**src/rtl/tm1638_key_reader.sv**
```systemverilog
// tm1638_key_reader
//   Reads the TM1638 key-scan matrix over the 3-wire bus. It sends the
//   read-key command 0x42 LSB first, releases DIO, waits the chip's Twait
//   time, and then clocks in 32 data bits (4 bytes, LSB first, byte 0
//   first). The transaction ends with one o_Valid strobe, and on that cycle
//   o_Raw/o_Keys are loaded.
//   o_Busy grants bus ownership to this block in the top-level pin mux.
//
// Ports
//   i_Clk      system clock, posedge
//   i_Rst      synchronous active-high reset
//   i_Start    request one key scan (sampled only in IDLE)
//   i_Dio      DIO pad input
//   o_Stb      TM1638 STB, active low
//   o_SClk     TM1638 CLK, idles high
//   o_Dio_Out  DIO drive value
//   o_Dio_Oe   DIO output enable, 1 = drive
//   o_Busy     transaction in progress
//   o_Raw      raw key bytes, byte k at [8k+7:8k]
//   o_Keys     decoded front-panel keys, 1 = pressed
//   o_Valid    one-cycle strobe, o_Raw/o_Keys updated this cycle
//
// state       | meaning
// S_IDLE      | bus released, waiting for i_Start
// S_STB_SETUP | STB low, SCLK high, DIO driven 1 for H cycles
// S_CMD       | shift out 0x42, LSB first, 2H cycles per bit
// S_WAIT      | DIO released, SCLK high for W cycles (Twait)
// S_READ      | shift in 32 key bits, LSB first
// S_STB_HOLD  | SCLK high, STB still low for H cycles
// S_DONE      | STB released, publish data, pulse o_Valid

module tm1638_key_reader #(
   parameter int CLK_DIV_CYCLES = 4,
   parameter int WAIT_CYCLES    = 8
) (
   input  logic        i_Clk,
   input  logic        i_Rst,
   input  logic        i_Start,
   input  logic        i_Dio,
   output logic        o_Stb,
   output logic        o_SClk,
   output logic        o_Dio_Out,
   output logic        o_Dio_Oe,
   output logic        o_Busy,
   output logic [31:0] o_Raw,
   output logic [7:0]  o_Keys,
   output logic        o_Valid
);

   localparam int H       = CLK_DIV_CYCLES;
   localparam int W       = WAIT_CYCLES;
   localparam int CNT_MAX = (H > W) ? H : W;
   localparam int CW      = (CNT_MAX < 2) ? 1 : $clog2(CNT_MAX);

   localparam logic [CW-1:0] H_LAST   = CW'(H - 1);
   localparam logic [CW-1:0] W_LAST   = CW'((W > 0) ? (W - 1) : 0);
   localparam logic [7:0]    CMD_READ = 8'h42;

   typedef enum logic [2:0] {
      S_IDLE,
      S_STB_SETUP,
      S_CMD,
      S_WAIT,
      S_READ,
      S_STB_HOLD,
      S_DONE
   } state_t;

   state_t        state, state_nxt;
   logic [CW-1:0] cnt, cnt_nxt;
   logic [4:0]    bit_cnt, bit_nxt;
   logic          phase_hi, phase_nxt;
   logic [31:0]   shift, shift_nxt;

   logic          stb_nxt, sclk_nxt, dout_nxt, oe_nxt, busy_nxt, valid_nxt;
   logic [31:0]   raw_nxt;
   logic [7:0]    keys_nxt;

   logic          cnt_last;
   assign cnt_last = (cnt == H_LAST);

   always_comb begin
      state_nxt = state;
      cnt_nxt   = cnt;
      bit_nxt   = bit_cnt;
      phase_nxt = phase_hi;
      shift_nxt = shift;
      stb_nxt   = 1'b1;
      sclk_nxt  = 1'b1;
      dout_nxt  = 1'b1;
      oe_nxt    = 1'b0;
      busy_nxt  = 1'b0;
      valid_nxt = 1'b0;
      raw_nxt   = o_Raw;
      keys_nxt  = o_Keys;

      case (state)
         S_IDLE: begin
            if (i_Start) begin
               state_nxt = S_STB_SETUP;
               cnt_nxt   = '0;
            end
         end

         S_STB_SETUP: begin
            stb_nxt  = 1'b0;
            busy_nxt = 1'b1;
            oe_nxt   = 1'b1;
            if (cnt_last) begin
               state_nxt = S_CMD;
               cnt_nxt   = '0;
               bit_nxt   = '0;
               phase_nxt = 1'b0;
            end else begin
               cnt_nxt = cnt + 1'b1;
            end
         end

         S_CMD: begin
            stb_nxt  = 1'b0;
            busy_nxt = 1'b1;
            oe_nxt   = 1'b1;
            sclk_nxt = phase_hi;
            // Bit index only advances at the start of a low phase, so DIO
            // is stable across the rising edge.
            dout_nxt = CMD_READ[bit_cnt[2:0]];
            if (cnt_last) begin
               cnt_nxt = '0;
               if (!phase_hi) begin
                  phase_nxt = 1'b1;
               end else begin
                  phase_nxt = 1'b0;
                  if (bit_cnt == 5'd7) begin
                     bit_nxt   = '0;
                     state_nxt = (W == 0) ? S_READ : S_WAIT;
                  end else begin
                     bit_nxt = bit_cnt + 5'd1;
                  end
               end
            end else begin
               cnt_nxt = cnt + 1'b1;
            end
         end

         S_WAIT: begin
            stb_nxt  = 1'b0;
            busy_nxt = 1'b1;
            if (cnt == W_LAST) begin
               state_nxt = S_READ;
               cnt_nxt   = '0;
               bit_nxt   = '0;
               phase_nxt = 1'b0;
            end else begin
               cnt_nxt = cnt + 1'b1;
            end
         end

         S_READ: begin
            stb_nxt  = 1'b0;
            busy_nxt = 1'b1;
            sclk_nxt = phase_hi;
            // The pins lag the state by one register stage. The edge that
            // drives SCLK high therefore sees DIO as it was during the last
            // low cycle.
            if (phase_hi && (cnt == '0)) begin
               shift_nxt[bit_cnt] = i_Dio;
            end
            if (cnt_last) begin
               cnt_nxt = '0;
               if (!phase_hi) begin
                  phase_nxt = 1'b1;
               end else begin
                  phase_nxt = 1'b0;
                  if (bit_cnt == 5'd31) begin
                     bit_nxt   = '0;
                     state_nxt = S_STB_HOLD;
                  end else begin
                     bit_nxt = bit_cnt + 5'd1;
                  end
               end
            end else begin
               cnt_nxt = cnt + 1'b1;
            end
         end

         S_STB_HOLD: begin
            stb_nxt  = 1'b0;
            busy_nxt = 1'b1;
            if (cnt_last) begin
               state_nxt = S_DONE;
               cnt_nxt   = '0;
            end else begin
               cnt_nxt = cnt + 1'b1;
            end
         end

         S_DONE: begin
            valid_nxt = 1'b1;
            raw_nxt   = shift;
            for (int k = 0; k < 4; k++) begin
               keys_nxt[k]     = shift[8*k];
               keys_nxt[k + 4] = shift[8*k + 4];
            end
            state_nxt = S_IDLE;
         end

         default: begin
            state_nxt = S_IDLE;
         end
      endcase
   end

   always_ff @(posedge i_Clk) begin
      if (i_Rst) begin
         state     <= S_IDLE;
         cnt       <= '0;
         bit_cnt   <= '0;
         phase_hi  <= 1'b0;
         shift     <= '0;
         o_Stb     <= 1'b1;
         o_SClk    <= 1'b1;
         o_Dio_Out <= 1'b1;
         o_Dio_Oe  <= 1'b0;
         o_Busy    <= 1'b0;
         o_Raw     <= '0;
         o_Keys    <= '0;
         o_Valid   <= 1'b0;
      end else begin
         state     <= state_nxt;
         cnt       <= cnt_nxt;
         bit_cnt   <= bit_nxt;
         phase_hi  <= phase_nxt;
         shift     <= shift_nxt;
         o_Stb     <= stb_nxt;
         o_SClk    <= sclk_nxt;
         o_Dio_Out <= dout_nxt;
         o_Dio_Oe  <= oe_nxt;
         o_Busy    <= busy_nxt;
         o_Raw     <= raw_nxt;
         o_Keys    <= keys_nxt;
         o_Valid   <= valid_nxt;
      end
   end

endmodule

```
**config.mk**
```make
export PLATFORM = ihp-sg13g2
export DESIGN_NAME = tm1638_key_reader
export DESIGN_NICKNAME = d
export VERILOG_FILES = /design/src/rtl/tm1638_key_reader.sv
export SDC_FILE = /design/constraint.sdc
export NUM_CORES = 1
export LEC_CHECK = 0
export ABC_AREA = 1
export BUFFER_PORTS_ARGS = -buffer_cell sg13g2_buf_4
export CORE_MARGIN = 24
export CORE_UTILIZATION = 40
export CTS_BUF_LIST = sg13g2_buf_8
export DETAILED_ROUTE_END_ITERATION = 6
export GPL_ROUTABILITY_DRIVEN = 0
export PLACE_DENSITY = 0.59
export SLEW_MARGIN = 5
export SYNTH_ARGS = -nofsm -noshare
export SYNTH_HDL_FRONTEND = slang
export SYNTH_SLANG_ARGS = --single-unit
```
**constraint.sdc**
```tcl
create_clock -name i_Clk -period 1.26 [get_ports i_Clk]
set_input_delay 0.252 -clock i_Clk [delete_from_list [all_inputs] [get_ports i_Clk]]
set_output_delay 0.252 -clock i_Clk [all_outputs]
set_load 0.02 [all_outputs]
```
==> After elaboration in Yosys (flattened, before gate mapping) <==
Memory sizes are Yosys's and may differ from the RTL's. A register that Yosys moved wholly into a read port is not among the register bits.
Index checks and enable logic that the tools add are counted.
{ "classes": {"addsub": 2, "magnitude_cmp": 2, "n_eq_ne": 21, "muxes": 36, "bitwise": 2, "reduce_logical": 18} }
{ "op_table": {"columns": ["operator", "n"], "rows": [
  ["$mux W5", 8],
  ["$mux W3", 13],
  ["$bwmux W32", 1],
  ["$ne A2 B2 Y1 const B", 10],
  ["$pmux W5 S4", 1],
  ["$pmux W3 S6", 1],
  ["$eq A3 B3 Y1 const B", 4],
  ["$reduce_and A10 Y1", 1],
  ["$eq A3 B2 Y1 const B", 3],
  ["$mux W1", 9],
  ["$pmux W3 S3", 1],
  ["$reduce_or A2 Y1", 4],
  ["$reduce_and A7 Y1", 1],
  ["$logic_not A3 Y1", 2],
  ["$lt A5 B6 Y1 const B", 1],
  ["$reduce_bool A3 Y1", 2],
  ["$add A5 B1 Y5 const B", 1],
  ["$demux W1 S5", 1],
  ["$eq A5 B3 Y1 const B", 1],
  ["$eq A5 B5 Y1 const B", 1],
  ["$ge A5 B1 Y1 const B", 1],
  ["$reduce_or A5 Y1", 1],
  ["$reduce_and A2 Y1", 2],
  ["$reduce_and A4 Y1", 1],
  ["other kinds (8)", 10]
]} }
{ "totals": {"reg_bits": 89, "rom_bits": 8, "output_inout_bits": 46, "wordCells": 94, "memories": 1} }
{ "mem_list": {"columns": ["name", "depth", "word_bits", "read_ports", "rd_ports_with_merged_regs", "wr", "line_no", "rtl"], "rows": [
  ["(no name shown)", 8, 1, 1, 1, 0, "126", "dout_nxt = CMD_READ[bit_cnt[2:0]];"]
]} }

==> Logic depth before layout (Yosys ltp) <==
Gate-level depths: netlist (run 1).
{ "logic_depth": {"ltp_word": 5, "ltp_mapped": 11} }

==> Least setup slack after synthesis (run 1) <==
No wires, ideal clock.
{ "synth_path": {"path_type": "register to register", "from": "reg cnt[0]", "to": "reg bit_cnt[2]", "arrival_time_ns": 0.895, "required_time_ns": 1.142, "slack_ns": 0.247, "stages_incl_launch_ff": 12, "n_path_buf": 0, "synth_period_minus_slack_ns": 1.013, "path_cell_list": "dfrbpq_1 nand2_2 nor2_2 inv_1 nand2_1 nand2_2 nor2_2 nand2_2 nor2_2 nand2_1 nand2_1 nor2_1"} }
{ "synth_between": {"elab_chain_cells": 3} }
{ "synth_rtl": {"columns": ["item", "line_no", "rtl"], "rows": [
  ["from (decl)", "70", "logic [CW-1:0] cnt, cnt_nxt;"],
  ["from (signal assigned)", "230", "cnt <= cnt_nxt;"],
  ["$eq A3 B3 Y1 / $eq A3 B2 Y1 (equally long branches)", "148, 80", null],
  ["$ne A2 B2 Y1 (no source line)", null, null],
  ["$reduce_and A7 Y1 (no source line) *", null, null],
  ["to (signal assigned)", "231", "bit_cnt <= bit_nxt;"],
  ["to (decl)", "71", "logic [4:0] bit_cnt, bit_nxt;"]
]} }
Mark *: on every way between the ends. The rest lies on a longest branch, timed or not.
A chain may end at the register's enable or synchronous reset.

==> Worst setup path after layout (run 1) <==
{ "layout_path": {"from": "reg state[0]", "to": "reg state[2]"} }
{ "layout_between": {"elab_chain_cells": 3} }
{ "layout_rtl": {"columns": ["item", "line_no", "rtl"], "rows": [
  ["from (decl)", "69", "state_t state, state_nxt;"],
  ["from (signal assigned)", "229", "state <= state_nxt;"],
  ["$eq A3 B3 Y1 (tied with other cells)", "97", "case (state)"],
  ["$ne A2 B2 Y1 (no source line)", null, null],
  ["$reduce_and A10 Y1 (no source line)", null, null]
]} }
Parallel ways exist; a longest one is shown, timed or not.

==> run_results.csv, run 1 <==
group,metric,value,unit
job,drv_cap,0,
floorplan,die_w,181,um
synth,netlist_instances,459,
timing,fin_tns_setup,0,ns
power_and_ir_drop,vdd_ir_drop_max,10500,uV
floorplan,chipHeight,181,um
clock_tree,htreeDepth,4,
synth,yosysMostFrequentCell,"dfrbpq_1",
clock_tree,cts_root_buf,"buf_8",
synth,synth.cell_area,0.00712,sq mm
timing,finalHoldViolCount,0,
power_and_ir_drop,seqPwrFrac,0.580,
clock_tree,cts_tree,"done",
timing,worst_pin_slew,0.235,ns
global_routing,antenna_found_initial,0,
detailed_routing,drt_drc_violations_left,0,
timing,drv_fanout,1,
detailed_routing,ant_nets,0,
floorplan,coreArea,0.0171,sq mm
detailed_routing,drt_iter0_markers,194,
finish,drive_gt1_frac,0.188,
power_and_ir_drop,leakage,0.526,uW
setup_path,cp_data_arrival_time,1.27,ns
floorplan,die_area,0.0329,sq mm
synth,synthTopCellsByArea,"dfrbpq_1 (56%), nand2_1 (7.0%), a21oi_1 (6.7%)",
finish,syn_to_final_growth,31.8,%
power_and_ir_drop,clkPwrFrac,0.263,
timing,slew_headroom,0.906,
synth,ys_seq_elements,82,
timing,skew,0.00648,ns
setup_path,timing.critical_path.to_type,"register",
global_routing,grt_pass1_vias,3488,
hold_path,holdPathStages,2,
power_and_ir_drop,p_int,5160,uW
setup_path,cp.required,1.37,ns
synth,post-synth-top-area-cell,"dfrbpq_1",
finish,antenna_cells,0,
run_status,status,"finished, violations left",
synth,synth_commonest_cells,"dfrbpq_1 (82), nand2_1 (69), inv_1 (58), a21oi_1 (53), nor3_1 (51)",
place,dp_cells,617,
synth,ys_seq_area_frac,0.564,
timing,fin_crit_sh,0.928,
finish,final_nets,652,
synth,syn_area_per_cell,15.5,sq um
setup_path,crit_path_max_fanout,4,
floorplan,initial_utilization,0.415,
power_and_ir_drop,p_sw_frac,0.216,
timing,whs,0.204,ns
global_routing,grt_max_degree,17,
power_and_ir_drop,power_density,701,mW/mm^2
place,portBuffers,49,
clock_tree,cts_buffers,17,
clock_tree,ctsHoldBuffers,0,
detailed_routing,drt_pass1_iterations,4,
finish,fill_cells,1005,
hold_path,hp-start,"i_Rst",
hold_path,min_path_type,"in2reg",
clock_tree,cts.sinks,82,
setup_path,worstSetupPathType,"reg2reg",
setup_path,reg2reg_from,"state[0]$_SDFFE_PP0P_",
timing,max_freq,856,MHz
power_and_ir_drop,p_sw,1420,uW
floorplan,ios,50,
setup_path,rr_endpoint,"state[2]$_SDFFE_PP0P_",
global_routing,grt_usage,0.0564,
clock_tree,clk_path_buf_depth,2,
place,hpwl,10.5,mm
setup_path,rrSetupSlack,0.09,ns
synth,synthDistinctLibCells,27,
run_status,violations,"max-fanout violations",
setup_path,reg2reg_depth,11,
floorplan,rows,34,
setup_path,slowest_delay,0.20,ns
detailed_routing,vias,3370,
global_routing,overflow,0,
detailed_routing,vias_per_cell,5.11,
clock_tree,insertion_delay,0.23,ns
detailed_routing,avgRoutedWirePerCell,20.3,um
timing,layout_min_cycle_time,1.17,ns
synth,ys_warn_count,1,
timing,setup_viol,0,
global_routing,grt_pass1_wl,21.5,mm
setup_path,path_cells,"buf_1, inv_4, nor2_2, nand2_1, a21oi_1, nor2_2, buf_2, buf_1, nand4_1, nand2_1, nor2b_1",
clock_tree,path_clk_slew,0.03,ns
detailed_routing,wirelength,13.4,mm
floorplan,taps,0,
timing,final_max_slew_viol_count,0,
setup_path,crit_slowest_cell,"dfrbpq_2",
finish,fin_cells,660,
synth,synth_top_flop_cell,"dfrbpq_1",
synth,yosys.area.top_type_share,0.564,
setup_path,crit_path_start_kind,"register",
hold_path,whs_endpoint,"shift[27]$_SDFFE_PP0P_",
power_and_ir_drop,pwr-share-comb,0.157,
[area by class of cell]
cell class / instances / area [sq um] / area share
clock buffers: 17 / 401 / 0.0427
clock inverters: 14 / 76.2 / 0.00812
inverters: 66 / 394 / 0.0419
multi-input cells: 284 / 2510 / 0.268
flip-flops and latches: 82 / 4020 / 0.429
tie cells: 82 / 595 / 0.0634
repair buffers: 115 / 1380 / 0.147
[worst max-delay path by stage]
stage                                     start                      end  slack, ns  depth (start not counted)
final                     state[0]$_SDFFE_PP0P_    state[2]$_SDFFE_PP0P_       0.09                         11
after global routing      phase_hi$_SDFFE_PP0P_   shift[27]$_SDFFE_PP0P_      -0.02                          8
after CTS                 state[2]$_SDFFE_PP0P_    state[0]$_SDFFE_PP0P_       0.02                          8
after detailed placement  state[2]$_SDFFE_PP0P_    state[0]$_SDFFE_PP0P_       0.03                          8
after global placement    state[2]$_SDFFE_PP0P_    state[0]$_SDFFE_PP0P_       0.03                          8
after floorplan             cnt[0]$_SDFFE_PP0P_  bit_cnt[2]$_SDFFE_PP0P_       0.25                         11
[per-stage QoR]
step	instance area (sq um)	total power [uW]	utilization	setup WS (ns)
after CTS	9210	6530	0.537	0.0183
final	9390	6580	0.547	0.0913
after detailed placement	8740	4780	0.509	0.0333
after global placement	8740	4760	0.509	0.0323
after floorplan	7710	4460	-	0.247
after global routing	9390	6860	0.547	-0.0163
[cells by family after synthesis]
family	count (synthesis)	share of synthesized area
simple gates	193	0.233
buf+inv	92	0.0841
flops	82	0.564
xor+xnor	1	0.00204
compound gates	90	0.116
other cells	1	0.00102
[state kept, by name (all words and copies together), names as in the netlist]
register,flops
o_SClk,1
cnt,3
state,3
phase_hi,1
o_Valid,1
bit_cnt,5
o_Busy,1
o_Stb,1
shift,32
o_Raw,32
o_Dio_Oe,1
o_Dio_Out,1
[cells in the final DEF, fill, tap and decap left out, drive strengths merged]
master and instances:
a21oi 53, nor4 1, nor2b 2, buf 132, nor2 37, and3 1
a22oi 1, inv 80, nor3 55, xnor2 1, a221oi 1, nand2b 2
tiehi 82, nand2 75, dfrbpq 82, o21ai 35, nand3 18, nand4 2
[power groups by stage]
| stage | Clock, uW | Sequential, uW | Combinational, uW |
|---|---|---|---|
| 3_5_place_dp | 0 | 3830 | 941 |
| 5_1_grt | 1890 | 3820 | 1150 |
| 4_1_cts | 1780 | 3800 | 944 |
| 2_1_floorplan | 0 | 3880 | 579 |
| 6_report | 1730 | 3810 | 1030 |
| 3_3_place_gp | 0 | 3830 | 925 |
[per-layer routing]
metal / wire length, um / up-vias / part of all wire / track usage
Metal1: - / 1860 / - / -
Metal2: 7070 / 1459 / 0.53 / 0.137
Metal3: 6070 / 51 / 0.45 / 0.0934
Metal4: 274 / 0 / 0.020 / 0.000135
Metal5: 0 / - / 0 / 0
[critical path, delay by kind of cell, from the launching register on]
kind                   cells  cell delay (ns)
AND/OR/NAND/NOR            6             0.43
flip-flops                 1             0.20
AO/OA/AOI/OAI              1             0.11
buffers and inverters      4             0.32
[what timing repair did]
action / CTS / global route
setup buffers: 0 / 12
setup endpoints to repair: 0 / 45
gates resized for setup: 0 / 18
No activity file was read; power rests on OpenSTA's default activity.
==> run 2, diff against run 1 <==
--- a/config.mk
+++ b/config.mk
@@ -7,12 +7,13 @@
 export LEC_CHECK = 0
 export ABC_AREA = 1
 export BUFFER_PORTS_ARGS = -buffer_cell sg13g2_buf_4
-export CORE_MARGIN = 24
+export CORE_MARGIN = 22
 export CORE_UTILIZATION = 40
 export CTS_BUF_LIST = sg13g2_buf_8
 export DETAILED_ROUTE_END_ITERATION = 6
 export GPL_ROUTABILITY_DRIVEN = 0
 export PLACE_DENSITY = 0.59
+export SKIP_CTS_REPAIR_TIMING = 1
 export SLEW_MARGIN = 5
 export SYNTH_ARGS = -nofsm -noshare
 export SYNTH_HDL_FRONTEND = slang
==> run 2 against run 1 <==
  * Die area is 4.4% lower
  * Utilization is 1.6 points lower
  * Via count is 0.42% lower
  * Routed wire length is 1.4% lower
  * Clock skew is 0.0035 ns lower
  * Flip-flop and latch count stayed put
  * The run still ends with max-fanout violations unresolved
  * Clock power hardly changed
  * Final area is 0.46% lower
  * Critical path type unchanged
  * Sequential power hardly changed
  * Clock-buffer cell count stayed put
  * Sequential share of layout area is 0.14 points higher
==> run_results.csv, run 2 (same netlist as run 1, synthesis figures left out) <==
group,metric,value,unit
run_status,status,"finished, violations left",
run_status,violations,"max-fanout violations",
timing,finalHoldViolCount,0,
floorplan,ios,50,
global_routing,antenna_found_initial,0,
setup_path,rr_endpoint,"bit_cnt[2]$_SDFFE_PP0P_",
clock_tree,path_clk_slew,0.03,ns
global_routing,overflow,0,
timing,max_freq,838,MHz
timing,whs,0.196,ns
setup_path,timing.critical_path.to_type,"register",
place,hpwl,10.3,mm
detailed_routing,drt_drc_violations_left,0,
power_and_ir_drop,vdd_ir_drop_max,9620,uV
finish,reg_top3,"o_Raw x32, shift x32, bit_cnt x5",
hold_path,min_path_type,"in2reg",
setup_path,crit_path_start_kind,"register",
clock_tree,cts_root_buf,"buf_8",
global_routing,grt_pass1_wl,21.1,mm
finish,final_cell_mix,"tiehi (82), dfrbpq_1 (81), inv_1 (71)",
clock_tree,cts_buffers,17,
detailed_routing,drt_pass1_iterations,4,
finish,seq_area,0.00402,sq mm
timing,fin_crit_sh,0.948,
power_and_ir_drop,leakage,0.558,uW
setup_path,cp.required,1.37,ns
power_and_ir_drop,fin_total_pwr,6550,uW
hold_path,whs_endpoint,"cnt[2]$_SDFFE_PP0P_",
global_routing,grt_max_degree,17,
detailed_routing,vias_per_cell,5.05,
detailed_routing,wirelength,13.2,mm
setup_path,reg2reg_depth,11,
setup_path,cp-startpoint,"cnt[0]$_SDFFE_PP0P_",
finish,syn_to_final_growth,31.2,%
setup_path,rrSetupSlack,0.07,ns
power_and_ir_drop,power_density,701,mW/mm^2
floorplan,taps,0,
floorplan,die_w,177,um
finish,fill_cells,1030,
hold_path,hp-start,"i_Rst",
place,dp_cells,627,
floorplan,chipHeight,177,um
timing,drv_fanout,1,
floorplan,coreArea,0.0176,sq mm
detailed_routing,drt_iter0_markers,158,
floorplan,initial_utilization,0.405,
setup_path,worstSetupPathType,"reg2reg",
floorplan,rows,35,
setup_path,crit_path_max_fanout,7,
finish,antenna_cells,0,
global_routing,grt_usage,0.0592,
timing,final_max_slew_viol_count,0,
floorplan,die_area,0.0315,sq mm
setup_path,reg2reg_from,"cnt[0]$_SDFFE_PP0P_",
setup_path,cp_data_arrival_time,1.30,ns
finish,final_common_cell,"tiehi",
timing,setup_viol,0,
finish,multi_input_area,0.00252,sq mm
finish,final_nets,656,
timing,worst_pin_slew,0.232,ns
timing,layout_min_cycle_time,1.19,ns
clock_tree,insertion_delay,0.23,ns
clock_tree,cts.sinks,82,
finish,drive_gt1_frac,0.187,
place,portBuffers,49,
detailed_routing,avgRoutedWirePerCell,19.9,um
detailed_routing,vias,3356,
job,drv_cap,0,
clock_tree,clk_path_buf_depth,2,
timing,slew_headroom,0.908,
detailed_routing,ant_nets,0,
hold_path,holdPathStages,2,
timing,rsz0062_at_grt,"true",
finish,fin_cells,664,
global_routing,grt_pass1_vias,3496,
clock_tree,htreeDepth,4,
timing,skew,0.00294,ns
clock_tree,cts_tree,"done",
[run 2: worst max path at each step]
stage	cells after the start	end
finish	11	bit_cnt[2]$_SDFFE_PP0P_
CTS	7	shift[16]$_SDFFE_PP0P_
detailed placement	7	shift[19]$_SDFFE_PP0P_
global route	11	bit_cnt[3]$_SDFFE_PP0P_
floorplan	11	bit_cnt[2]$_SDFFE_PP0P_
global placement	7	shift[19]$_SDFFE_PP0P_
[run 2: metrics by stage]
stage,TNS [ns],cell area [sq um],util,worst slack (ns)
2_1_floorplan,0,7710,-,0.247
3_3_place_gp,0,8740,0.497,0.0771
3_5_place_dp,0,8740,0.497,0.0656
4_1_cts,0,9220,0.524,0.0521
5_1_grt,-0.0689,9340,0.531,-0.0197
6_report,0,9340,0.531,0.0661
[run 2: final cells by class]
| cell class | count | share of cell area |
|---|---|---|
| clock inverters | 14 | 0.00816 |
| repair buffers | 119 | 0.143 |
| flip-flops and latches | 82 | 0.430 |
| inverters | 66 | 0.0418 |
| clock buffers | 17 | 0.0429 |
| tie cells | 82 | 0.0637 |
| multi-input cells | 284 | 0.270 |
[run 2: metal layers]
| layer | GRT usage | part of all wire | up-vias | wire [um] |
|---|---|---|---|---|
| Metal1 | - | - | 1878 | - |
| Metal2 | 0.149 | 0.53 | 1436 | 7070 |
| Metal3 | 0.0944 | 0.45 | 42 | 5930 |
| Metal4 | 0 | 0.018 | 0 | 237 |
| Metal5 | 0 | 0 | - | 0 |
[run 2: critical path, cell delays in order (launching register included)]
cell and delay, ns:
dfrbpq_1 0.21, buf_8 0.10, nand2_2 0.04, nor2_2 0.07, inv_1 0.04, nand2_1 0.04
nand2_2 0.06, nor2_2 0.11, nand2_2 0.09, nor2_2 0.17, a21oi_2 0.09, nor2_1 0.06
[run 2: power by group]
| part | internal, uW | total (uW) | switching [uW] |
|---|---|---|---|
| Clock | 1020 | 1740 | 720 |
| Sequential | 3730 | 3790 | 63.7 |
| Combinational | 387 | 1020 | 638 |
